This design was run with a modified .lib file in place of the original IHP SG13G2 PDK's. Gate delays, capacitances and power were changed (see the excerpt below), so these are not the results of the original IHP SG13G2. The PDK's .lef, .gds and wire RC files are unchanged.

==> src/rtl/ps2_scan_decoder_if.sv <==
// Byte-in / event-out bus of the scan-code decoder.
//   rx_data, rx_ready, rx_overflow : byte stream from ps2_keyboard
//   rx_nextdata_n                  : active-low pop strobe back to ps2_keyboard
//   ev_valid, ev_ready             : event queue handshake
//   ev_code, ev_ext, ev_break      : head event fields
// master is the decoder's view; slave is the surrounding system's view.
interface ps2_scan_decoder_if;
   logic [7:0] rx_data;
   logic       rx_ready;
   logic       rx_overflow;
   logic       rx_nextdata_n;
   logic       ev_valid;
   logic       ev_ready;
   logic [7:0] ev_code;
   logic       ev_ext;
   logic       ev_break;

   modport master (
      input  rx_data, rx_ready, rx_overflow, ev_ready,
      output rx_nextdata_n, ev_valid, ev_code, ev_ext, ev_break
   );

   modport slave (
      output rx_data, rx_ready, rx_overflow, ev_ready,
      input  rx_nextdata_n, ev_valid, ev_code, ev_ext, ev_break
   );
endinterface

==> src/rtl/ps2_scan_decoder.sv <==
// PS/2 scan-code decoder: turns raw bytes into key events by folding the
// E0 (extended) and F0 (break) prefixes, optionally drops typematic repeats,
// and queues events in a FIFO.
//   clk, rst     : clock, synchronous active-low reset
//   bus          : byte input, pop strobe and event handshake (master modport)
//   key_held     : a make is outstanding
//   held_code    : {ext,code} of the last accepted make
//   press_count  : accepted makes, wrapping
//   drop_count   : events lost to a full queue, saturating
//   err          : sticky error (rx_overflow or 00/FF byte)
//   clr_err      : clears err and drop_count, wins over a same-cycle set
module ps2_scan_decoder #(
   parameter int FIFO_DEPTH      = 8,
   parameter int CNT_W           = 8,
   parameter bit SUPPRESS_REPEAT = 1'b1
) (
   input  logic                 clk,
   input  logic                 rst,
   ps2_scan_decoder_if.master   bus,
   output logic                 key_held,
   output logic [8:0]           held_code,
   output logic [CNT_W-1:0]     press_count,
   output logic [CNT_W-1:0]     drop_count,
   output logic                 err,
   input  logic                 clr_err
);
   localparam int AW = $clog2(FIFO_DEPTH);

   typedef enum logic [1:0] {S_IDLE, S_E0, S_F0, S_E0F0} state_t;

   state_t           state_q, state_d;
   logic             rx_nextdata_n_q, rx_nextdata_n_d;
   logic             key_held_q, key_held_d;
   logic [8:0]       held_code_q, held_code_d;
   logic [CNT_W-1:0] press_count_q, press_count_d;
   logic [CNT_W-1:0] drop_count_q, drop_count_d;
   logic             err_q, err_d;
   logic [AW:0]      wr_ptr_q, wr_ptr_d;
   logic [AW:0]      rd_ptr_q, rd_ptr_d;
   logic [9:0]       mem_q [FIFO_DEPTH];
   logic [9:0]       mem_d [FIFO_DEPTH];

   logic accept, ev_gen, ev_is_ext, ev_is_brk, bad_byte;
   logic repeat_hit, push_req, pop, empty, full;

   always_comb begin
      state_d         = state_q;
      key_held_d      = key_held_q;
      held_code_d     = held_code_q;
      press_count_d   = press_count_q;
      drop_count_d    = drop_count_q;
      err_d           = err_q;
      wr_ptr_d        = wr_ptr_q;
      rd_ptr_d        = rd_ptr_q;
      mem_d           = mem_q;
      ev_gen          = 1'b0;
      ev_is_ext       = 1'b0;
      ev_is_brk       = 1'b0;
      bad_byte        = 1'b0;
      push_req        = 1'b0;

      // A byte is taken only while the strobe is idle, so the strobe is a
      // single-cycle low pulse and bytes arrive at most every other cycle.
      accept          = bus.rx_ready && rx_nextdata_n_q;
      rx_nextdata_n_d = !accept;

      empty = (wr_ptr_q == rd_ptr_q);
      full  = (wr_ptr_q[AW] != rd_ptr_q[AW]) &&
              (wr_ptr_q[AW-1:0] == rd_ptr_q[AW-1:0]);
      pop   = !empty && bus.ev_ready;

      if (accept) begin
         if (bus.rx_data == 8'hE0) begin
            state_d = S_E0;
         end else if (bus.rx_data == 8'hF0) begin
            case (state_q)
               S_IDLE:  state_d = S_F0;
               S_E0:    state_d = S_E0F0;
               default: state_d = state_q;
            endcase
         end else if (bus.rx_data == 8'h00 || bus.rx_data == 8'hFF) begin
            bad_byte = 1'b1;
            state_d  = S_IDLE;
         end else begin
            ev_gen    = 1'b1;
            ev_is_ext = (state_q == S_E0) || (state_q == S_E0F0);
            ev_is_brk = (state_q == S_F0) || (state_q == S_E0F0);
            state_d   = S_IDLE;
         end
      end

      repeat_hit = SUPPRESS_REPEAT && key_held_q &&
                   ({ev_is_ext, bus.rx_data} == held_code_q);

      if (ev_gen && !ev_is_brk) begin
         if (!repeat_hit) begin
            push_req      = 1'b1;
            key_held_d    = 1'b1;
            held_code_d   = {ev_is_ext, bus.rx_data};
            press_count_d = press_count_q + CNT_W'(1);
         end
      end else if (ev_gen) begin
         push_req = 1'b1;
         if ({ev_is_ext, bus.rx_data} == held_code_q) key_held_d = 1'b0;
      end

      if (pop) rd_ptr_d = rd_ptr_q + (AW+1)'(1);

      // A pop in the same cycle frees the slot, so a full queue still accepts.
      if (push_req) begin
         if (!full || pop) begin
            mem_d[wr_ptr_q[AW-1:0]] = {ev_is_ext, ev_is_brk, bus.rx_data};
            wr_ptr_d = wr_ptr_q + (AW+1)'(1);
         end else if (drop_count_q != '1) begin
            drop_count_d = drop_count_q + CNT_W'(1);
         end
      end

      if (clr_err) begin
         err_d        = 1'b0;
         drop_count_d = '0;
      end else if (bus.rx_overflow || bad_byte) begin
         err_d = 1'b1;
      end
   end

   always_ff @(posedge clk) begin
      if (!rst) begin
         state_q         <= S_IDLE;
         rx_nextdata_n_q <= 1'b1;
         key_held_q      <= 1'b0;
         held_code_q     <= '0;
         press_count_q   <= '0;
         drop_count_q    <= '0;
         err_q           <= 1'b0;
         wr_ptr_q        <= '0;
         rd_ptr_q        <= '0;
      end else begin
         state_q         <= state_d;
         rx_nextdata_n_q <= rx_nextdata_n_d;
         key_held_q      <= key_held_d;
         held_code_q     <= held_code_d;
         press_count_q   <= press_count_d;
         drop_count_q    <= drop_count_d;
         err_q           <= err_d;
         wr_ptr_q        <= wr_ptr_d;
         rd_ptr_q        <= rd_ptr_d;
      end
   end

   always_ff @(posedge clk) begin
      mem_q <= mem_d;
   end

   assign bus.rx_nextdata_n = rx_nextdata_n_q;
   assign bus.ev_valid      = !empty;
   assign bus.ev_code       = mem_q[rd_ptr_q[AW-1:0]][7:0];
   assign bus.ev_break      = mem_q[rd_ptr_q[AW-1:0]][8];
   assign bus.ev_ext        = mem_q[rd_ptr_q[AW-1:0]][9];
   assign key_held          = key_held_q;
   assign held_code         = held_code_q;
   assign press_count       = press_count_q;
   assign drop_count        = drop_count_q;
   assign err               = err_q;
endmodule
==> src/flat_wrapper.sv <==
// flat-port wrapper written by rule: the top's interface ports become plain ports
module ps2_scan_decoder_flat 
#(
   parameter int FIFO_DEPTH      = 8,
   parameter int CNT_W           = 8,
   parameter bit SUPPRESS_REPEAT = 1'b1
)
  (clk, rst, key_held, held_code, press_count, drop_count, err, clr_err, bus_rx_data, bus_rx_ready, bus_rx_overflow, bus_ev_ready, bus_rx_nextdata_n, bus_ev_valid, bus_ev_code, bus_ev_ext, bus_ev_break);
  ps2_scan_decoder_if bus_i ();
  input  logic clk;
  input  logic rst;
  output logic key_held;
  output logic [8:0] held_code;
  output logic [CNT_W-1:0] press_count;
  output logic [CNT_W-1:0] drop_count;
  output logic err;
  input  logic clr_err;
  input wire logic [$bits(bus_i.rx_data)-1:0] bus_rx_data;
  input wire logic [$bits(bus_i.rx_ready)-1:0] bus_rx_ready;
  input wire logic [$bits(bus_i.rx_overflow)-1:0] bus_rx_overflow;
  input wire logic [$bits(bus_i.ev_ready)-1:0] bus_ev_ready;
  output wire logic [$bits(bus_i.rx_nextdata_n)-1:0] bus_rx_nextdata_n;
  output wire logic [$bits(bus_i.ev_valid)-1:0] bus_ev_valid;
  output wire logic [$bits(bus_i.ev_code)-1:0] bus_ev_code;
  output wire logic [$bits(bus_i.ev_ext)-1:0] bus_ev_ext;
  output wire logic [$bits(bus_i.ev_break)-1:0] bus_ev_break;
  assign bus_i.rx_data = bus_rx_data;
  assign bus_i.rx_ready = bus_rx_ready;
  assign bus_i.rx_overflow = bus_rx_overflow;
  assign bus_i.ev_ready = bus_ev_ready;
  assign bus_rx_nextdata_n = bus_i.rx_nextdata_n;
  assign bus_ev_valid = bus_i.ev_valid;
  assign bus_ev_code = bus_i.ev_code;
  assign bus_ev_ext = bus_i.ev_ext;
  assign bus_ev_break = bus_i.ev_break;
  ps2_scan_decoder #(.FIFO_DEPTH(FIFO_DEPTH), .CNT_W(CNT_W), .SUPPRESS_REPEAT(SUPPRESS_REPEAT)) u_core (.clk(clk), .rst(rst), .bus(bus_i), .key_held(key_held), .held_code(held_code), .press_count(press_count), .drop_count(drop_count), .err(err), .clr_err(clr_err));
endmodule
==> config.mk <==
export PLATFORM = ihp-sg13g2
export DESIGN_NAME = ps2_scan_decoder_flat
export DESIGN_NICKNAME = d
export VERILOG_FILES = /design/src/rtl/ps2_scan_decoder_if.sv /design/src/rtl/ps2_scan_decoder.sv /design/src/flat_wrapper.sv
export SDC_FILE = /design/constraint.sdc
export NUM_CORES = 1
export LEC_CHECK = 0
export BUFFER_PORTS_ARGS = -buffer_cell sg13g2_buf_2
export CAP_MARGIN = 10
export CORE_UTILIZATION = 50
export DETAILED_ROUTE_END_ITERATION = 6
export LIB_FILES = /design/modified/sg13g2_stdcell_typ_1p20V_25C.lib
export PLACE_DENSITY = 0.71
export SLEW_MARGIN = 20
export SYNTH_ARGS = -nofsm -noshare
export SYNTH_HDL_FRONTEND = slang
export SYNTH_SLANG_ARGS = --single-unit
==> constraint.sdc <==
create_clock -name clk -period 0.82 [get_ports clk]
set_input_delay 0.082 -clock clk [delete_from_list [all_inputs] [get_ports clk]]
set_output_delay 0.082 -clock clk [all_outputs]
set_load 0.1 [all_outputs]
==> ihp-sg13g2_excerpts/config.mk <==
# From ihp-sg13g2/config.mk (excerpt)
# A value set with ?= is a default, which the design's own settings replace.
export DONT_USE_CELLS += \
sg13g2_lgcp_1 \
sg13g2_sighold \
sg13g2_slgcp_1 \
sg13g2_dfrbp_2
export MIN_ROUTING_LAYER    ?= Metal2
export MAX_ROUTING_LAYER    ?= Metal5
==> ihp-sg13g2_excerpts/tech.lef <==
# From ihp-sg13g2/lef/sg13g2_tech.lef (excerpt)
LAYER Metal2
  TYPE ROUTING ;
  DIRECTION VERTICAL ;
  PITCH 0.48 ;
  WIDTH 0.20 ;
END Metal2
LAYER Metal3
  TYPE ROUTING ;
  DIRECTION HORIZONTAL ;
  PITCH 0.42 ;
  WIDTH 0.20 ;
END Metal3
LAYER Metal4
  TYPE ROUTING ;
  DIRECTION VERTICAL ;
  PITCH 0.48 ;
  WIDTH 0.20 ;
END Metal4
LAYER Metal5
  TYPE ROUTING ;
  DIRECTION HORIZONTAL ;
  PITCH 0.42 ;
  WIDTH 0.20 ;
END Metal5
# From ihp-sg13g2/lef/sg13g2_stdcell.lef (excerpt)
SITE CoreSite
  CLASS CORE ;
  SIZE 0.48 BY 3.78 ;
END CoreSite
==> ihp-sg13g2_excerpts/setRC.tcl <==
# From ihp-sg13g2/setRC.tcl (excerpt)
# kohm/um and pF/um, for estimates until the routed wires are extracted.
set_layer_rc -layer Metal2 -resistance 2.53519E-03 -capacitance 1.69121E-04
set_layer_rc -layer Metal3 -resistance 1.54329E-03 -capacitance 1.82832E-04
set_layer_rc -layer Metal4 -resistance 6.31424E-04 -capacitance 1.66454E-04
set_layer_rc -layer Metal5 -resistance 6.84051E-04 -capacitance 8.57431E-05
set_wire_rc -signal -resistance 2.07259E-03 -capacitance 1.73072E-04
set_wire_rc -clock -resistance 2.48603E-03 -capacitance 1.44812E-04
==> ihp-sg13g2_excerpts/modified/cells.lib <==
/* Modified .lib (not the original IHP SG13G2 values) */
/* An excerpt, not the whole library; the values are the modified ones that the flow read. It holds,
   for a selection of cell families, the type with the most total area after synthesis (run 1). Some
   cells of the worst setup path after synthesis (run 1) are included. Some of that path's arcs have
   their delay table, with only the index points near the path's slews and loads. Where several
   tables fit an arc's edges, the slowest sets its delay; tables that set no delay on this path are
   left out. Further tables are examples, with their first few index points only. Everything else is
   left out. */
/* /design/modified/sg13g2_stdcell_typ_1p20V_25C.lib (modified) */
library (sg13g2_stdcell_typ_1p20V_25C) {
  delay_model : table_lookup;
  capacitive_load_unit (1,pf);
  leakage_power_unit : "1pW";
  time_unit : "1ns";
  voltage_unit : "1V";
  nom_voltage : 1.2;
  power_lut_template (POWER_7x7ds1) {
    variable_1 : input_transition_time;
    variable_2 : total_output_net_capacitance;
  }
  lu_table_template (TIMING_DELAY_7x7ds1) {
    variable_1 : input_net_transition;
    variable_2 : total_output_net_capacitance;
  }
  power_lut_template (passive_POWER_7x1ds1) {
    variable_1 : input_transition_time;
  }
  cell (sg13g2_a21oi_1) {
    area : 9.072;
    cell_leakage_power : 128.214;
    pin (Y) {
      direction : "output";
      function : "!((A1*A2)+B1)";
      timing () {
        related_pin : "A1";
        timing_sense : negative_unate;
        timing_type : combinational;
        cell_rise (TIMING_DELAY_7x7ds1) {
          index_1 ("0.0186, 0.0966, 0.174");
          index_2 ("0.001, 0.0234");
          values ( \
            "0.0243933, 0.0929256", \
            "0.0377769, 0.109804", \
            "0.045103, 0.123995" \
          );
        }
      }
    }
    pin (A1) {
      direction : "input";
      capacitance : 0.00277281;
    }
    pin (A2) {
      direction : "input";
      capacitance : 0.00280553;
    }
    pin (B1) {
      direction : "input";
      capacitance : 0.00264803;
    }
  }
  cell (sg13g2_and2_1) {
    area : 9.072;
    cell_leakage_power : 255.955;
    pin (X) {
      direction : "output";
      function : "(A*B)";
      timing () {
        related_pin : "A";
        timing_sense : positive_unate;
        timing_type : combinational;
        cell_rise (TIMING_DELAY_7x7ds1) {
          index_1 ("0.0186, 0.0966, 0.174");
          index_2 ("0.001, 0.0234, 0.039");
          values ( \
            "0.0324858, 0.0661902, 0.0876046", \
            "0.0482587, 0.0824401, 0.103817", \
            "0.0586094, 0.0931956, 0.114684" \
          );
        }
      }
    }
    pin (A) {
      direction : "input";
      capacitance : 0.00205947;
    }
    pin (B) {
      direction : "input";
      capacitance : 0.00205426;
    }
  }
  cell (sg13g2_buf_8) {
    area : 23.5872;
    cell_leakage_power : 1475.43;
    pin (X) {
      direction : "output";
      function : "A";
      timing () {
        related_pin : "A";
        timing_sense : positive_unate;
        timing_type : combinational;
        cell_fall (TIMING_DELAY_7x7ds1) {
          index_1 ("0.0186, 0.0966");
          index_2 ("0.001, 0.1872");
          values ( \
            "0.0466502, 0.0951522", \
            "0.0741465, 0.123544" \
          );
        }
      }
      internal_power () {
        related_pin : "A";
        rise_power (POWER_7x7ds1) {
          index_1 ("0.0186, 0.0966, 0.174");
          index_2 ("0.001, 0.1872, 0.312");
          values ( \
            "0.0328463, 0.0366029, 0.036793", \
            "0.0321993, 0.0347987, 0.0356975", \
            "0.0326036, 0.0342547, 0.0344599" \
          );
        }
      }
    }
    pin (A) {
      direction : "input";
      capacitance : 0.00839446;
    }
  }
  cell (sg13g2_dfrbpq_1) {
    area : 48.9888;
    cell_leakage_power : 581.988;
    pin (Q) {
      direction : "output";
      function : "IQ";
      timing () {
        related_pin : "CLK";
        timing_sense : non_unate;
        timing_type : rising_edge;
        cell_rise (TIMING_DELAY_7x7ds1) {
          index_1 ("0.0186, 0.0966");
          index_2 ("0.039, 0.0648, 0.108");
          values ( \
            "0.219844, 0.279496, 0.378716", \
            "0.251601, 0.310956, 0.410242" \
          );
        }
      }
    }
    pin (CLK) {
      direction : "input";
      capacitance : 0.00207726;
      internal_power () {
        rise_power (passive_POWER_7x1ds1) {
          index_1 ("0.0186, 0.0966");
          values ( \
            "0.0123724, 0.0119398" \
          );
        }
      }
    }
    pin (D) {
      direction : "input";
      capacitance : 0.00106471;
    }
    pin (RESET_B) {
      direction : "input";
      capacitance : 0.00381499;
    }
    ff (IQ,IQN) {
      clear : "RESET_B'";
      clocked_on : "CLK";
      next_state : "D";
    }
  }
  cell (sg13g2_inv_1) {
    area : 5.4432;
    cell_leakage_power : 97.655;
    pin (Y) {
      direction : "output";
      function : "!(A)";
      timing () {
        related_pin : "A";
        timing_sense : negative_unate;
        timing_type : combinational;
        cell_rise (TIMING_DELAY_7x7ds1) {
          index_1 ("0.0186, 0.0966");
          index_2 ("0.001, 0.0234");
          values ( \
            "0.0180969, 0.0747093", \
            "0.0350534, 0.112094" \
          );
        }
      }
    }
    pin (A) {
      direction : "input";
      capacitance : 0.00263805;
    }
  }
  cell (sg13g2_mux2_1) {
    area : 18.144;
    cell_leakage_power : 327.631;
    pin (X) {
      direction : "output";
      function : "(!S*A0)+(S*A1)";
      timing () {
        related_pin : "S";
        timing_sense : negative_unate;
        timing_type : combinational;
        when : "(A0 * !A1)";
        cell_fall (TIMING_DELAY_7x7ds1) {
          index_1 ("0.0186, 0.0966");
          index_2 ("0.001, 0.0234, 0.039");
          values ( \
            "0.079006, 0.11667, 0.137262", \
            "0.0980354, 0.135658, 0.15632" \
          );
        }
      }
      internal_power () {
        related_pin : "S";
        rise_power (POWER_7x7ds1) {
          index_1 ("0.0186, 0.0966, 0.174");
          index_2 ("0.001, 0.0234");
          values ( \
            "0.0111644, 0.0116326", \
            "0.0110521, 0.0114965", \
            "0.0110137, 0.011371" \
          );
        }
      }
    }
    pin (A0) {
      direction : "input";
      capacitance : 0.00255811;
    }
    pin (A1) {
      direction : "input";
      capacitance : 0.00265384;
    }
    pin (S) {
      direction : "input";
      capacitance : 0.00464629;
    }
  }
  cell (sg13g2_nand2b_2) {
    area : 14.5152;
    pin (Y) {
      direction : "output";
      function : "!(!A_N*B)";
      timing () {
        related_pin : "A_N";
        timing_sense : positive_unate;
        timing_type : combinational;
        cell_rise (TIMING_DELAY_7x7ds1) {
          index_1 ("0.0186, 0.0966, 0.174");
          index_2 ("0.001, 0.0468");
          values ( \
            "0.0380242, 0.0762888", \
            "0.0600958, 0.0987123", \
            "0.0750075, 0.114258" \
          );
        }
      }
    }
    pin (A_N) {
      direction : "input";
      capacitance : 0.00217768;
    }
    pin (B) {
      direction : "input";
      capacitance : 0.0055595;
    }
  }
  cell (sg13g2_nand3_1) {
    area : 9.072;
    cell_leakage_power : 116.828;
    pin (Y) {
      direction : "output";
      function : "!(A*B*C)";
    }
    pin (A) {
      direction : "input";
      capacitance : 0.00285097;
    }
    pin (B) {
      direction : "input";
      capacitance : 0.0029794;
    }
    pin (C) {
      direction : "input";
      capacitance : 0.00294938;
    }
  }
  cell (sg13g2_nor2_1) {
    area : 7.2576;
    cell_leakage_power : 93.7036;
    pin (Y) {
      direction : "output";
      function : "!(A+B)";
    }
    pin (A) {
      direction : "input";
      capacitance : 0.00234132;
    }
    pin (B) {
      direction : "input";
      capacitance : 0.00224768;
    }
  }
  cell (sg13g2_nor4_1) {
    area : 10.8864;
    pin (Y) {
      direction : "output";
      function : "!(A+B+C+D)";
      timing () {
        related_pin : "A";
        timing_sense : negative_unate;
        timing_type : combinational;
        cell_rise (TIMING_DELAY_7x7ds1) {
          index_1 ("0.0186, 0.0966");
          index_2 ("0.001, 0.0234");
          values ( \
            "0.0845851, 0.279299", \
            "0.103048, 0.298331" \
          );
        }
      }
    }
    pin (A) {
      direction : "input";
      capacitance : 0.0022998;
    }
    pin (B) {
      direction : "input";
      capacitance : 0.00231231;
    }
    pin (C) {
      direction : "input";
      capacitance : 0.00228869;
    }
    pin (D) {
      direction : "input";
      capacitance : 0.00218109;
    }
  }
  cell (sg13g2_o21ai_1) {
    area : 9.072;
    cell_leakage_power : 260.878;
    pin (Y) {
      direction : "output";
      function : "!((A1+A2)*B1)";
      timing () {
        related_pin : "A1";
        timing_sense : negative_unate;
        timing_type : combinational;
        cell_rise (TIMING_DELAY_7x7ds1) {
          index_1 ("0.0186, 0.0966");
          index_2 ("0.001, 0.0234");
          values ( \
            "0.0487943, 0.163248", \
            "0.0696043, 0.186903" \
          );
        }
      }
    }
    pin (A1) {
      direction : "input";
      capacitance : 0.00242752;
    }
    pin (A2) {
      direction : "input";
      capacitance : 0.00240523;
    }
    pin (B1) {
      direction : "input";
      capacitance : 0.00231093;
    }
  }
  cell (sg13g2_or3_1) {
    area : 12.7008;
    cell_leakage_power : 207.269;
    pin (X) {
      direction : "output";
      function : "(A+B+C)";
      timing () {
        related_pin : "A";
        timing_sense : positive_unate;
        timing_type : combinational;
        cell_rise (TIMING_DELAY_7x7ds1) {
          index_1 ("0.0186, 0.0966");
          index_2 ("0.001, 0.0234");
          values ( \
            "0.0613286, 0.125587", \
            "0.10017, 0.164803" \
          );
        }
      }
    }
    pin (A) {
      direction : "input";
      capacitance : 0.00191973;
    }
    pin (B) {
      direction : "input";
      capacitance : 0.00187045;
    }
    pin (C) {
      direction : "input";
      capacitance : 0.00177828;
    }
  }
  cell (sg13g2_tiehi) {
    area : 7.2576;
    cell_leakage_power : 57.4854;
    pin (L_HI) {
      direction : "output";
      function : "1";
    }
  }
  cell (sg13g2_xor2_1) {
    area : 14.5152;
    cell_leakage_power : 234.718;
    pin (X) {
      direction : "output";
      function : "(A^B)";
      timing () {
        related_pin : "A";
        timing_sense : non_unate;
        timing_type : combinational;
        cell_fall (TIMING_DELAY_7x7ds1) {
          index_1 ("0.174, 0.3294, 0.6408, 1.263");
          index_2 ("0.001, 0.0234, 0.039");
          values ( \
            "0.0544736, 0.123115, 0.162731", \
            "0.0700914, 0.154582, 0.198784", \
            "0.0912618, 0.203915, 0.257943", \
            "0.118941, 0.276935, 0.347081" \
          );
        }
      }
    }
    pin (A) {
      direction : "input";
      capacitance : 0.00448131;
    }
    pin (B) {
      direction : "input";
      capacitance : 0.00400578;
    }
  }
}
(results with the modified .lib)
=== The excerpt's cells in the synthesized netlist (run 1) ===
{| class="wikitable"
|+ Cells by type
! cell !! number !! total area (um^2)
|-
| dfrbpq_1 || 118 || 5780.7
|-
| mux2_1 || 91 || 1651.1
|-
| buf_8 || 12 || 283.0
|-
| xor2_1 || 18 || 261.3
|-
| nand3_1 || 19 || 172.4
|-
| nor2_1 || 23 || 166.9
|-
| o21ai_1 || 17 || 154.2
|-
| a21oi_1 || 16 || 145.2
|-
| and2_1 || 10 || 90.7
|-
| inv_1 || 7 || 38.1
|-
| or3_1 || 3 || 38.1
|-
| nor4_1 || 3 || 32.7
|-
| nand2b_2 || 2 || 29.0
|-
| tiehi || 1 || 7.3
|-
| other types (20) || 120 || 1781.7
|-
| total || 460 || 10632.4
|}

=== Slew, load and delay along the worst setup path after synthesis (run 1) ===
OpenSTA, ideal clock, no wires.

* Path type: register to register
* Clock arrival at the launching flip-flop: 0.0000 ns

{| class="wikitable"
|+ Arc by arc
! cell !! timing arc !! edge in and out !! slew at the input (ns) !! load (pF) !! cell delay (ns)
|-
| dfrbpq_1 || CLK -> Q || rise -> rise || 0.0000 || 0.1074 || 0.3699
|-
| xor2_1 || A -> X || rise -> fall || 0.3652 || 0.0046 || 0.0868
|-
| nor4_1 || A -> Y || fall -> rise || 0.0531 || 0.0031 || 0.1109
|-
| nand4_1 || D -> Y || rise -> fall || 0.0859 || 0.0082 || 0.0917
|-
| buf_8 || A -> X || fall -> fall || 0.0727 || 0.0279 || 0.0728
|-
| nand3_1 || B -> Y || fall -> rise || 0.0205 || 0.0109 || 0.0328
|-
| nand2b_2 || A_N -> Y || rise -> rise || 0.0363 || 0.0132 || 0.0532
|-
| buf_8 || A -> X || rise -> rise || 0.0252 || 0.0450 || 0.0564
|-
| mux2_1 || S -> X || rise -> fall || 0.0265 || 0.0011 || 0.0811
|}

* Arrival: 0.9557 ns
* Data required time: 0.7232 ns
* Slack: -0.2326 ns

(results with the modified .lib)
==> results of run 1 <==
worst min-delay path: stages:
cell and delay (ps):
buf_2 60, buf_1 60, nand2_1 20, o21ai_1 30
state kept, by name, summed over array words and instances (netlist names):
register,cells
u_core.wr_ptr_q,4
u_core.drop_count,8
u_core.rd_ptr_q,4
u_core.state_q,2
u_core.bus.rx_nextdata_n,1
u_core.mem_q,80
u_core.press_count,8
u_core.held_code,9
u_core.err,1
u_core.key_held,1
area by class of cell:
| cell class | count | area [µm²] |
|---|---|---|
| clock buffer | 61 | 1591 |
| fill | 875 | 6017 |
| inverter | 7 | 38.10 |
| multi-input combinational | 294 | 4326 |
| sequential | 118 | 5815 |
| tie | 118 | 856.4 |
| timing repair buffer | 171 | 2248 |
worst max-delay path by stage:
stage          slack (ps)                              from                          endpoint
2_1_floorplan         -80  u_core.held_code[7]$_SDFFE_PN0P_        u_core.mem_q[40]$_DFFE_PP_
3_3_place_gp         -100                    bus_rx_data[6]  u_core.held_code[3]$_SDFFE_PN0P_
3_5_place_dp         -110                    bus_rx_data[6]  u_core.held_code[5]$_SDFFE_PN0P_
4_1_cts              -130   u_core.rd_ptr_q[0]$_SDFFE_PN0P_                    bus_ev_code[3]
5_1_grt              -170   u_core.rd_ptr_q[0]$_SDFFE_PN0P_                      bus_ev_valid
6_report             -110   u_core.rd_ptr_q[0]$_SDFFE_PN0P_                      bus_ev_valid
power groups by stage:
stage                     clock (µW)  combinational (µW)  sequential [µW]
after global routing            7750                3770            10100
final                           7350                3600            10100
after global placement             0                3170            10100
after floorplan                    0                2360            10100
after CTS                       7440                3410            10100
after detailed placement           0                3190            10100
per-layer routing:
metal | vias up | GRT usage | share of wire
Metal3 | 77 | 0.1271 | 0.42
Metal4 | 0 | 0.002188 | 0.023
Metal2 | 1873 | 0.2066 | 0.55
Metal1 | 2261 | - | -
Metal5 | - | 0 | 0
per-stage QoR:
stage	cell area (µm²)	hold slack [ps]	power [µW]
detailed placement	12600	194.1	13310
CTS	14600	6.267	20930
global route	14870	18.62	21640
floorplan	11560	134.8	12490
finish	14870	22.53	21010
global placement	12600	188.9	13270
repair_timing:
item,4_1_cts,5_1_grt
endpoints found under the setup margin,106,119
hold endpoints to repair,5,0
hold buffers,7,0
gates resized for setup,33,27
setup buffers,8,6
pin swaps,9,25
cell families after synthesis:
logic type | Yosys count | share of synthesized area
and+or+nand+nor | 122 | 0.1084
DFF | 118 | 0.5437
muxes | 111 | 0.2270
buffers and inverters | 47 | 0.05392
AOI/OAI and AO/OA | 36 | 0.03225
xor gates and xnor gates | 25 | 0.03413
other | 1 | 0.0006826
placed cells by master (no fill, tap or decap), types with 7 or more instances in the layout:
cell type	instances
a21oi_1	15
and2_1	10
buf_1	71
buf_16	19
buf_2	52
buf_4	9
buf_8	74
dfrbpq_1	99
dfrbpq_2	19
dlygate4sd3_1	7
inv_1	7
mux2_1	91
mux4_1	20
nand2_1	18
nand3_1	19
nand4_1	15
nor2_1	22
o21ai_1	17
tiehi	118
xnor2_1	7
xor2_1	18
==> impl_metrics.csv, run 1 <==
group,metric,value,unit
clock_tree,clkSinkCount,118,
clock_tree,root_buffer,"buf_8",
clock_tree,cts_buffer_depth,3,
route,wl,19490,µm
yosys,syn_area,10630,µm²
yosys,syn_inst,460,
yosys,synth_top_area_share,0.5437,
finish,fin_util,0.7120,
critical_path,max_stage_delay,190,ps
clock_tree,clk_pin_slew,20,ps
critical_path,critPathArrivalTime,850,ps
route,first_pass_iters,4,
critical_path,crit_top_cell,"buf_1",
floorplanning,rows,38,
critical_path,critPathMaxFanout,2,
clock_tree,clk_latency,250,ps
yosys,synth_seq_cells,118,
floorplanning,n_tap_cell,0,
yosys,yosysMostFrequentCell,"dfrbpq_1",
critical_path,cp_num_buf_inv,3,
sta,drv_slew,0,
route,vias,4211,
sta,slew-limit-headroom,0.9354,
sta,period_needed,931.0,ps
critical_path,reg2reg_slack,-90,ps
sta,skew,3.758,ps
floorplanning,core,20890,µm²
route,routedWlPerCell,25.35,µm
worst_hold_path,worstHoldStart,"bus_rx_data[3]",
critical_path,critical-path-top-delay-family,"buffers and inverters",
critical_path,critPathRequiredTime,740,ps
power_and_ir_drop,ir_drop,20500,µV
floorplanning,die_x,180.8,µm
power_and_ir_drop,power.internal,17090,µW
power_and_ir_drop,p_comb_frac,0.171,
sta,setup_ws,-111.0,ps
sta,fmax,1074,MHz
power_and_ir_drop,power_density,1413,nW/µm²
yosys,synth_flop_cell,"dfrbpq_1",
sta,rsz0062_at_grt,"yes",
sta,worstMarginPinSlew,162.0,ps
power_and_ir_drop,p_sw,3924,µW
sta,hold_viol_final,0,
critical_path,crit_type,"register to output pin",
worst_hold_path,hold_path.class,"input port to register",
outcome,status,"complete, but fails checks",
yosys,synth_area_leaders,"dfrbpq_1 (54%), mux2_1 (16%), mux4_1 (7.2%)",
floorplanning,start_util,0.5089,
run,max_cap_viol_count,0,
route,ant_nets,0,
placement,place_ws,-111.7,ps
floorplanning,ioPinCount,53,
placement,hpwl,14210,µm
placement,dp.cells,688,
route,routed-wl-metal3,8258,µm
route,metal4_length,456,µm
yosys,synth_area_per_cell,23.11,µm²
grt,grt_first_pass_wirelength,30510,µm
finish,layoutNonFillerInstCount,769,
route,drtIter0Drc,180,
finish,num_antenna_cells,0,
sta,drv_fanout,1,
critical_path,cp-start-kind,"register",
yosys,synth_common_cells,"dfrbpq_1 (118), mux2_1 (91), nor2_1 (23)",
yosys,synth_top_cell_by_area,"dfrbpq_1",
power_and_ir_drop,p_clk_frac,0.350,
grt,grt_pass1_vias,4510,
finish,syn2layout_area_growth,39.90,%
worst_hold_path,holdPathStages,4,
yosys,synth_cell_type_count,34,
sta,setup_viol,106,
outcome,violations,"max-fanout violations, negative setup slack",
power_and_ir_drop,leakage,0.6515,µW
critical_path,r2r-end,"u_core.mem_q[68]$_DFFE_PP_",
sta,min_period_over_period,1.135,
yosys,yosysSeqAreaShare,0.5437,
clock_tree,cts_buffers,49,
placement,place_congestion,0.5429,
clock_tree,cts_tree,"done",
yosys,yosysWarnings,1,
grt,grt-ovfl-total,0,
worst_hold_path,whs_endpoint,"u_core.held_code[3]$_SDFFE_PN0P_",
sta,tns,-5979,ps
critical_path,cp_cell_sequence,"buf_1 -> xor2_1 -> buf_1 -> or4_1 -> buf_8",
grt,antenna_found_initial,0,
critical_path,cp-end-kind,"output pin",
critical_path,r2r-start,"u_core.rd_ptr_q[0]$_SDFFE_PN0P_",
placement,port_buffers,52,
clock_tree,htreeDepth,5,
route,drc,0,
critical_path,slowest_stage,"or4_1",
route,wl_metal2,10780,µm
floorplanning,design.die.area,32700,µm²
route,avgViaCountPerCell,5.476,
grt,grt_util_all_layers,0.08167,
critical_path,reg2reg_depth,9,
critical_path,crit_cells,5,
floorplanning,die_y,180.8,µm
finish,nets,773,
power_and_ir_drop,p_sw_frac,0.1867,
grt,grt_max_degree,17,
power_and_ir_drop,p_seq_frac,0.479,
finish,drive_gt1_frac,0.2445,
No activity file was read; power rests on OpenSTA's default activity.
==> run 2, diff against run 1 <==
--- a/config.mk
+++ b/config.mk
@@ -7,10 +7,13 @@
 export LEC_CHECK = 0
 export BUFFER_PORTS_ARGS = -buffer_cell sg13g2_buf_2
 export CAP_MARGIN = 10
-export CORE_UTILIZATION = 50
+export CELL_PAD_IN_SITES_DETAIL_PLACEMENT = 0
+export CELL_PAD_IN_SITES_GLOBAL_PLACEMENT = 2
+export CORE_UTILIZATION = 40
 export DETAILED_ROUTE_END_ITERATION = 6
+export GPL_ROUTABILITY_DRIVEN = 0
 export LIB_FILES = /design/modified/sg13g2_stdcell_typ_1p20V_25C.lib
-export PLACE_DENSITY = 0.71
+export PLACE_DENSITY = 0.76
 export SLEW_MARGIN = 20
 export SYNTH_ARGS = -nofsm -noshare
 export SYNTH_HDL_FRONTEND = slang
(results with the modified .lib)
==> run 2 against run 1 <==
  * The flow still finishes with violations (max-fanout violations, negative setup slack)
  * Hold slack worse by 3.7 ps
  * Non-clock buffer count down 7
  * Fmax up 2.6%
  * Via count down 0.78%
  * Sequential share of layout area up 0.59 points
  * Clock skew up 0.96 ps
  * Core utilization down 14 points
  * Count of clock-buffer cells in the layout up 1
  * First-iteration DRC count down 28%
  * Combinational power down 3%
  * Critical path depth unchanged
==> impl_metrics.csv, run 2 (same netlist as run 1, synthesis figures left out) <==
group,metric,value,unit
outcome,status,"complete, but fails checks",
outcome,violations,"max-fanout violations, negative setup slack",
clock_tree,clk_latency,250,ps
sta,hold_ws,18.83,ps
critical_path,critPathArrivalTime,830,ps
sta,worstMarginPinSlew,185.1,ps
critical_path,r2r-start,"u_core.held_code[1]$_SDFFE_PN0P_",
placement,port_buffers,52,
floorplanning,start_util,0.4116,
sta,hold_viol_final,0,
sta,min_period_over_period,1.106,
clock_tree,cts_tree,"done",
floorplanning,n_tap_cell,0,
critical_path,reg2reg_slack,-80,ps
clock_tree,htreeDepth,5,
critical_path,cp-start-kind,"register",
finish,layout_common_cells,"tiehi (118), dfrbpq_1 (98), mux2_1 (91)",
critical_path,critPathMaxFanout,3,
sta,rsz0062_at_grt,"yes",
grt,grt_util_all_layers,0.06808,
route,first_pass_iters,4,
grt,grt_pass1_vias,4478,
floorplanning,die_y,198.0,µm
sta,drv_slew,0,
clock_tree,root_buffer,"buf_8",
critical_path,crit_type,"register to output pin",
finish,syn2layout_area_growth,37.85,%
power_and_ir_drop,ir_drop,12110,µV
route,wl,19500,µm
placement,hpwl,14380,µm
clock_tree,clkSinkCount,118,
floorplanning,ioPinCount,53,
power_and_ir_drop,power_density,1426,nW/µm²
sta,slew-limit-headroom,0.9262,
floorplanning,rows,42,
route,drc,0,
floorplanning,die_x,198.0,µm
clock_tree,cts_buffer_depth,3,
sta,setup_ws,-87.22,ps
power_and_ir_drop,p_total,20910,µW
sta,fmax,1102,MHz
grt,grt_max_degree,17,
floorplanning,core,25830,µm²
finish,top_register,"u_core.mem_q",
clock_tree,cts_buffers,49,
sta,drv_fanout,1,
power_and_ir_drop,leakage,0.9528,µW
sta,setup_viol,91,
route,routedWlPerCell,25.56,µm
finish,nets,766,
run,max_cap_viol_count,0,
worst_hold_path,hold_path.class,"input port to register",
sta,period_needed,907.2,ps
sta,skew,4.716,ps
critical_path,worstSetupStartpoint,"u_core.rd_ptr_q[1]$_SDFFE_PN0P_",
route,drtIter0Drc,130,
grt,grt_first_pass_wirelength,30350,µm
finish,fillerInstances,1315,
route,vias,4178,
critical_path,cp-end-kind,"output pin",
worst_hold_path,worstHoldStart,"bus_rx_data[2]",
floorplanning,design.die.area,39220,µm²
finish,num_antenna_cells,0,
grt,grt-ovfl-total,0,
finish,drive_gt1_frac,0.2412,
critical_path,critPathRequiredTime,740,ps
route,ant_nets,0,
grt,antenna_found_initial,0,
route,avgViaCountPerCell,5.476,
finish,largest_reg_flops,80,
finish,layout_commonest_cell,"tiehi",
clock_tree,clk_pin_slew,20,ps
-- run 2: changes by cell type in the layout (fill, tap and decap cells not counted), sizes merged --
cell         change
buf              -5
dlygate4sd3      -1
-- run 2: stage by stage --
| step | setup TNS [ps] | utilization | std cells | area, µm² | setup WS, ps |
|---|---|---|---|---|---|
| after floorplan | -4667 | - | 577 | 11560 | -76.92 |
| after global placement | -5236 | 0.4834 | 681 | 12490 | -75.43 |
| after detailed placement | -7136 | 0.4834 | 681 | 12490 | -89.76 |
| after CTS | -2926 | 0.5632 | 759 | 14550 | -118.4 |
| after global routing | -9863 | 0.5674 | 763 | 14660 | -149.7 |
| final | -3717 | 0.5674 | 763 | 14660 | -87.22 |
-- run 2: power breakdown --
part | switching [µW] | total, µW | internal, µW
clock network | 2080 | 7350 | 5270
logic | 1560 | 3500 | 1940
registers | 234 | 10000 | 9810
-- run 2: worst paths after layout --
check	endpoint	cells after the start
setup / recovery	bus_ev_valid	5
setup reg to reg	u_core.mem_q[17]$_DFFE_PP_	9
hold reg to reg	u_core.bus.rx_nextdata_n$_SDFF_PN1_	1
hold / removal	u_core.held_code[2]$_SDFFE_PN0P_	4
-- run 2: metal layers --
layer | vias to the layer above | part of all wire | GRT usage | routed length (µm)
Metal3 | 66 | 0.44 | 0.1084 | 8498
Metal5 | - | 0 | 0 | 0
Metal2 | 1867 | 0.55 | 0.1690 | 10670
Metal4 | 0 | 0.017 | 0.001241 | 333
Metal1 | 2245 | - | - | -
-- run 2: cell type report --
cell class                      count  area, µm²  area share
Multi-Input combinational cell    294       4326      0.2951
Tie cell                          118      856.4     0.05843
Inverter                            7      38.10    0.002600
Sequential cell                   118       5817      0.3969
Timing Repair Buffer              164       2021      0.1379
Clock buffer                       62       1598      0.1091
-- run 2: worst max-delay path, cell delays in order, from the launching register on --
cell      delay (ps)
dfrbpq_2         160
xor2_1            60
buf_1             60
or4_1            170
buf_8             70
buf_16            60
-- run 2: repair_timing --
item / 4_1_cts / 5_1_grt
endpoints found under the hold margin: 8 / 0
resized for setup: 42 / 14
hold buffers: 6 / 0
setup buffers: 12 / 7
setup endpoints to repair: 107 / 115
pin swaps: 9 / 7
==> run 3, diff against run 2 <==
--- a/config.mk
+++ b/config.mk
@@ -9,11 +9,13 @@
 export CAP_MARGIN = 10
 export CELL_PAD_IN_SITES_DETAIL_PLACEMENT = 0
 export CELL_PAD_IN_SITES_GLOBAL_PLACEMENT = 2
+export CORE_ASPECT_RATIO = 1.2
 export CORE_UTILIZATION = 40
 export DETAILED_ROUTE_END_ITERATION = 6
 export GPL_ROUTABILITY_DRIVEN = 0
 export LIB_FILES = /design/modified/sg13g2_stdcell_typ_1p20V_25C.lib
 export PLACE_DENSITY = 0.76
+export SKIP_CTS_REPAIR_TIMING = 1
 export SLEW_MARGIN = 20
 export SYNTH_ARGS = -nofsm -noshare
 export SYNTH_HDL_FRONTEND = slang
(results with the modified .lib)
==> run 3 against run 2 <==
  * The run still ends with max-fanout violations, negative setup slack unresolved
  * Clock power about the same
  * Global-route usage up 0.13 points
  * Sequential share of layout area down 0.43 points
  * First-iteration DRC count up 30%
  * Cell count up 1.8%
  * Hold slack worse by 2.4 ps
  * Count of clock-buffer cells in the layout unchanged
  * Combinational power about the same
==> impl_metrics.csv, run 3 (same netlist as run 1, synthesis figures left out) <==
group,metric,value,unit
route,metal4_length,458,µm
floorplanning,n_tap_cell,0,
clock_tree,clk_latency,250,ps
route,routedWlPerCell,25.52,µm
worst_hold_path,worstHoldStart,"bus_rx_data[0]",
power_and_ir_drop,p_seq_frac,0.480,
critical_path,r2r-start,"u_core.rd_ptr_q[1]$_SDFFE_PN0P_",
clock_tree,cts_buffer_depth,3,
outcome,violations,"max-fanout violations, negative setup slack",
grt,antenna_found_initial,0,
finish,num_antenna_cells,0,
critical_path,critPathArrivalTime,830,ps
clock_tree,root_buffer,"buf_8",
clock_tree,clk_pin_slew,20,ps
sta,skew,3.830,ps
power_and_ir_drop,ir_drop,14460,µV
grt,grt_util_all_layers,0.06937,
critical_path,critical-path-top-delay-family,"buffers and inverters",
sta,drv_slew,0,
finish,layout_commonest_cell,"tiehi",
critical_path,cp_num_buf_inv,3,
sta,fmax,1092,MHz
grt,grt_first_pass_wirelength,30610,µm
power_and_ir_drop,power_density,1412,nW/µm²
route,ant_nets,0,
worst_hold_path,holdPathStages,4,
route,vias,4171,
floorplanning,start_util,0.4123,
critical_path,slowest_stage,"dfrbpq_2",
sta,worstMarginPinSlew,232.1,ps
route,wl,19830,µm
sta,period_needed,915.9,ps
sta,hold_viol_final,0,
power_and_ir_drop,p_sw_frac,0.1872,
route,drtIter0Drc,169,
route,routed-wl-metal3,8275,µm
route,wl_metal2,11090,µm
sta,slew-limit-headroom,0.9074,
critical_path,reg2reg_slack,-40,ps
critical_path,r2r-end,"u_core.wr_ptr_q[3]$_SDFFE_PN0P_",
finish,top_register,"u_core.mem_q",
critical_path,crit_type,"register to output pin",
power_and_ir_drop,p_comb_frac,0.167,
route,drc,0,
clock_tree,cts_buffers,49,
power_and_ir_drop,p_clk_frac,0.353,
critical_path,critPathRequiredTime,740,ps
floorplanning,ioPinCount,53,
sta,drv_fanout,1,
sta,min_period_over_period,1.117,
critical_path,critPathMaxFanout,7,
finish,largest_reg_flops,80,
floorplanning,die_x,183.8,µm
placement,dp.cells,689,
power_and_ir_drop,p_total,20930,µW
finish,layout_common_cells,"tiehi (118), dfrbpq_1 (97), mux2_1 (91)",
critical_path,max_stage_delay,150,ps
grt,grt-ovfl-total,0,
power_and_ir_drop,power.internal,17010,µW
floorplanning,die_y,213.6,µm
floorplanning,core,25790,µm²
outcome,status,"complete, but fails checks",
finish,syn2layout_area_growth,39.42,%
placement,port_buffers,52,
sta,setup_viol,83,
finish,fillerInstances,1342,
worst_hold_path,hold_path.class,"input port to register",
route,first_pass_iters,4,
worst_hold_path,whs_endpoint,"u_core.held_code[0]$_SDFFE_PN0P_",
grt,grt_pass1_vias,4507,
finish,seq_area,5819,µm²
critical_path,cp-end-kind,"output pin",
finish,layoutNonFillerInstCount,777,
critical_path,cp_cell_sequence,"buf_8 -> buf_4 -> mux4_1 -> mux2_1 -> buf_8",
route,avgViaCountPerCell,5.368,
finish,drive_gt1_frac,0.2329,
power_and_ir_drop,leakage,0.9334,µW
critical_path,reg2reg_depth,10,
finish,nets,780,
clock_tree,htreeDepth,5,
clock_tree,clkSinkCount,118,
power_and_ir_drop,p_sw,3918,µW
critical_path,cp-start-kind,"register",
placement,hpwl,14500,µm
sta,rsz0062_at_grt,"yes",
finish,multi_input_area,4336,µm²
critical_path,crit_top_cell,"buf_8",
sta,setup_ws,-95.88,ps
run,max_cap_viol_count,0,
sta,tns,-2369,ps
clock_tree,cts_tree,"done",
grt,grt_max_degree,17,
floorplanning,design.die.area,39270,µm²
floorplanning,rows,46,
==> run 3: cell count changes in the layout (fill, tap and decap cells not counted), moves of 2 or more <==
cell           change
nor3_1             -2
buf_8              -2
buf_16             +2
buf_4              -2
dlygate4sd3_1      +3
nor3_2             +2
buf_1             +15
buf_2              -2
==> run 3: metrics by stage <==
step           utilization  cell area (µm²)  worst slack, ps  hold slack, ps
4_1_cts             0.5490            14160           -278.3          -77.51
6_report            0.5748            14820           -95.88           16.44
3_3_place_gp        0.4871            12560           -62.70           187.1
2_1_floorplan            -            11560           -76.92           134.8
3_5_place_dp        0.4871            12560           -79.43           189.0
5_1_grt             0.5748            14820           -141.2           8.073
==> run 3: tightest hold or removal path, stage by stage <==
cell	delay (ps)
buf_2	60
buf_1	50
nand2_1	20
o21ai_1	30
==> run 3: worst max path at each step <==
stage | startpoint | to | depth (start not counted) | slack, ps
final | u_core.rd_ptr_q[0]$_SDFFE_PN0P_ | bus_ev_ext | 5 | -100
after global routing | u_core.rd_ptr_q[0]$_SDFFE_PN0P_ | bus_ev_code[2] | 5 | -140
after CTS | u_core.rd_ptr_q[0]$_SDFFE_PN0P_ | bus_ev_code[2] | 5 | -280
after detailed placement | bus_rx_data[5] | u_core.drop_count[3]$_SDFFE_PP0P_ | 11 | -80
after global placement | u_core.wr_ptr_q[0]$_SDFFE_PN0P_ | u_core.drop_count[2]$_SDFFE_PP0P_ | 8 | -60
after floorplan | u_core.held_code[7]$_SDFFE_PN0P_ | u_core.mem_q[40]$_DFFE_PP_ | 8 | -80
==> run 3: layout make-up <==
| cell class | instances | share of cell area |
|---|---|---|
| flip-flops and latches | 118 | 0.3925 |
| multi-input cells | 294 | 0.2925 |
| repair buffers | 178 | 0.1468 |
| clock buffers | 62 | 0.1078 |
| tie cells | 118 | 0.05777 |
| inverters | 7 | 0.002570 |
==> run 3: layer usage <==
metal / global-route usage / part of all wire / up-vias
Metal1: - / - / 2276
Metal3: 0.1047 / 0.42 / 49
Metal2: 0.1787 / 0.56 / 1846
Metal4: 0.002287 / 0.023 / 0
Metal5: 0 / 0 / -
==> run 3: power groups by stage <==
stage	logic [µW]	registers [µW]	clock network (µW)
after CTS	3250	10100	7470
after global routing	3680	10100	7790
after floorplan	2360	10100	0
final	3500	10100	7380
after detailed placement	3240	10100	0
after global placement	3230	10100	0
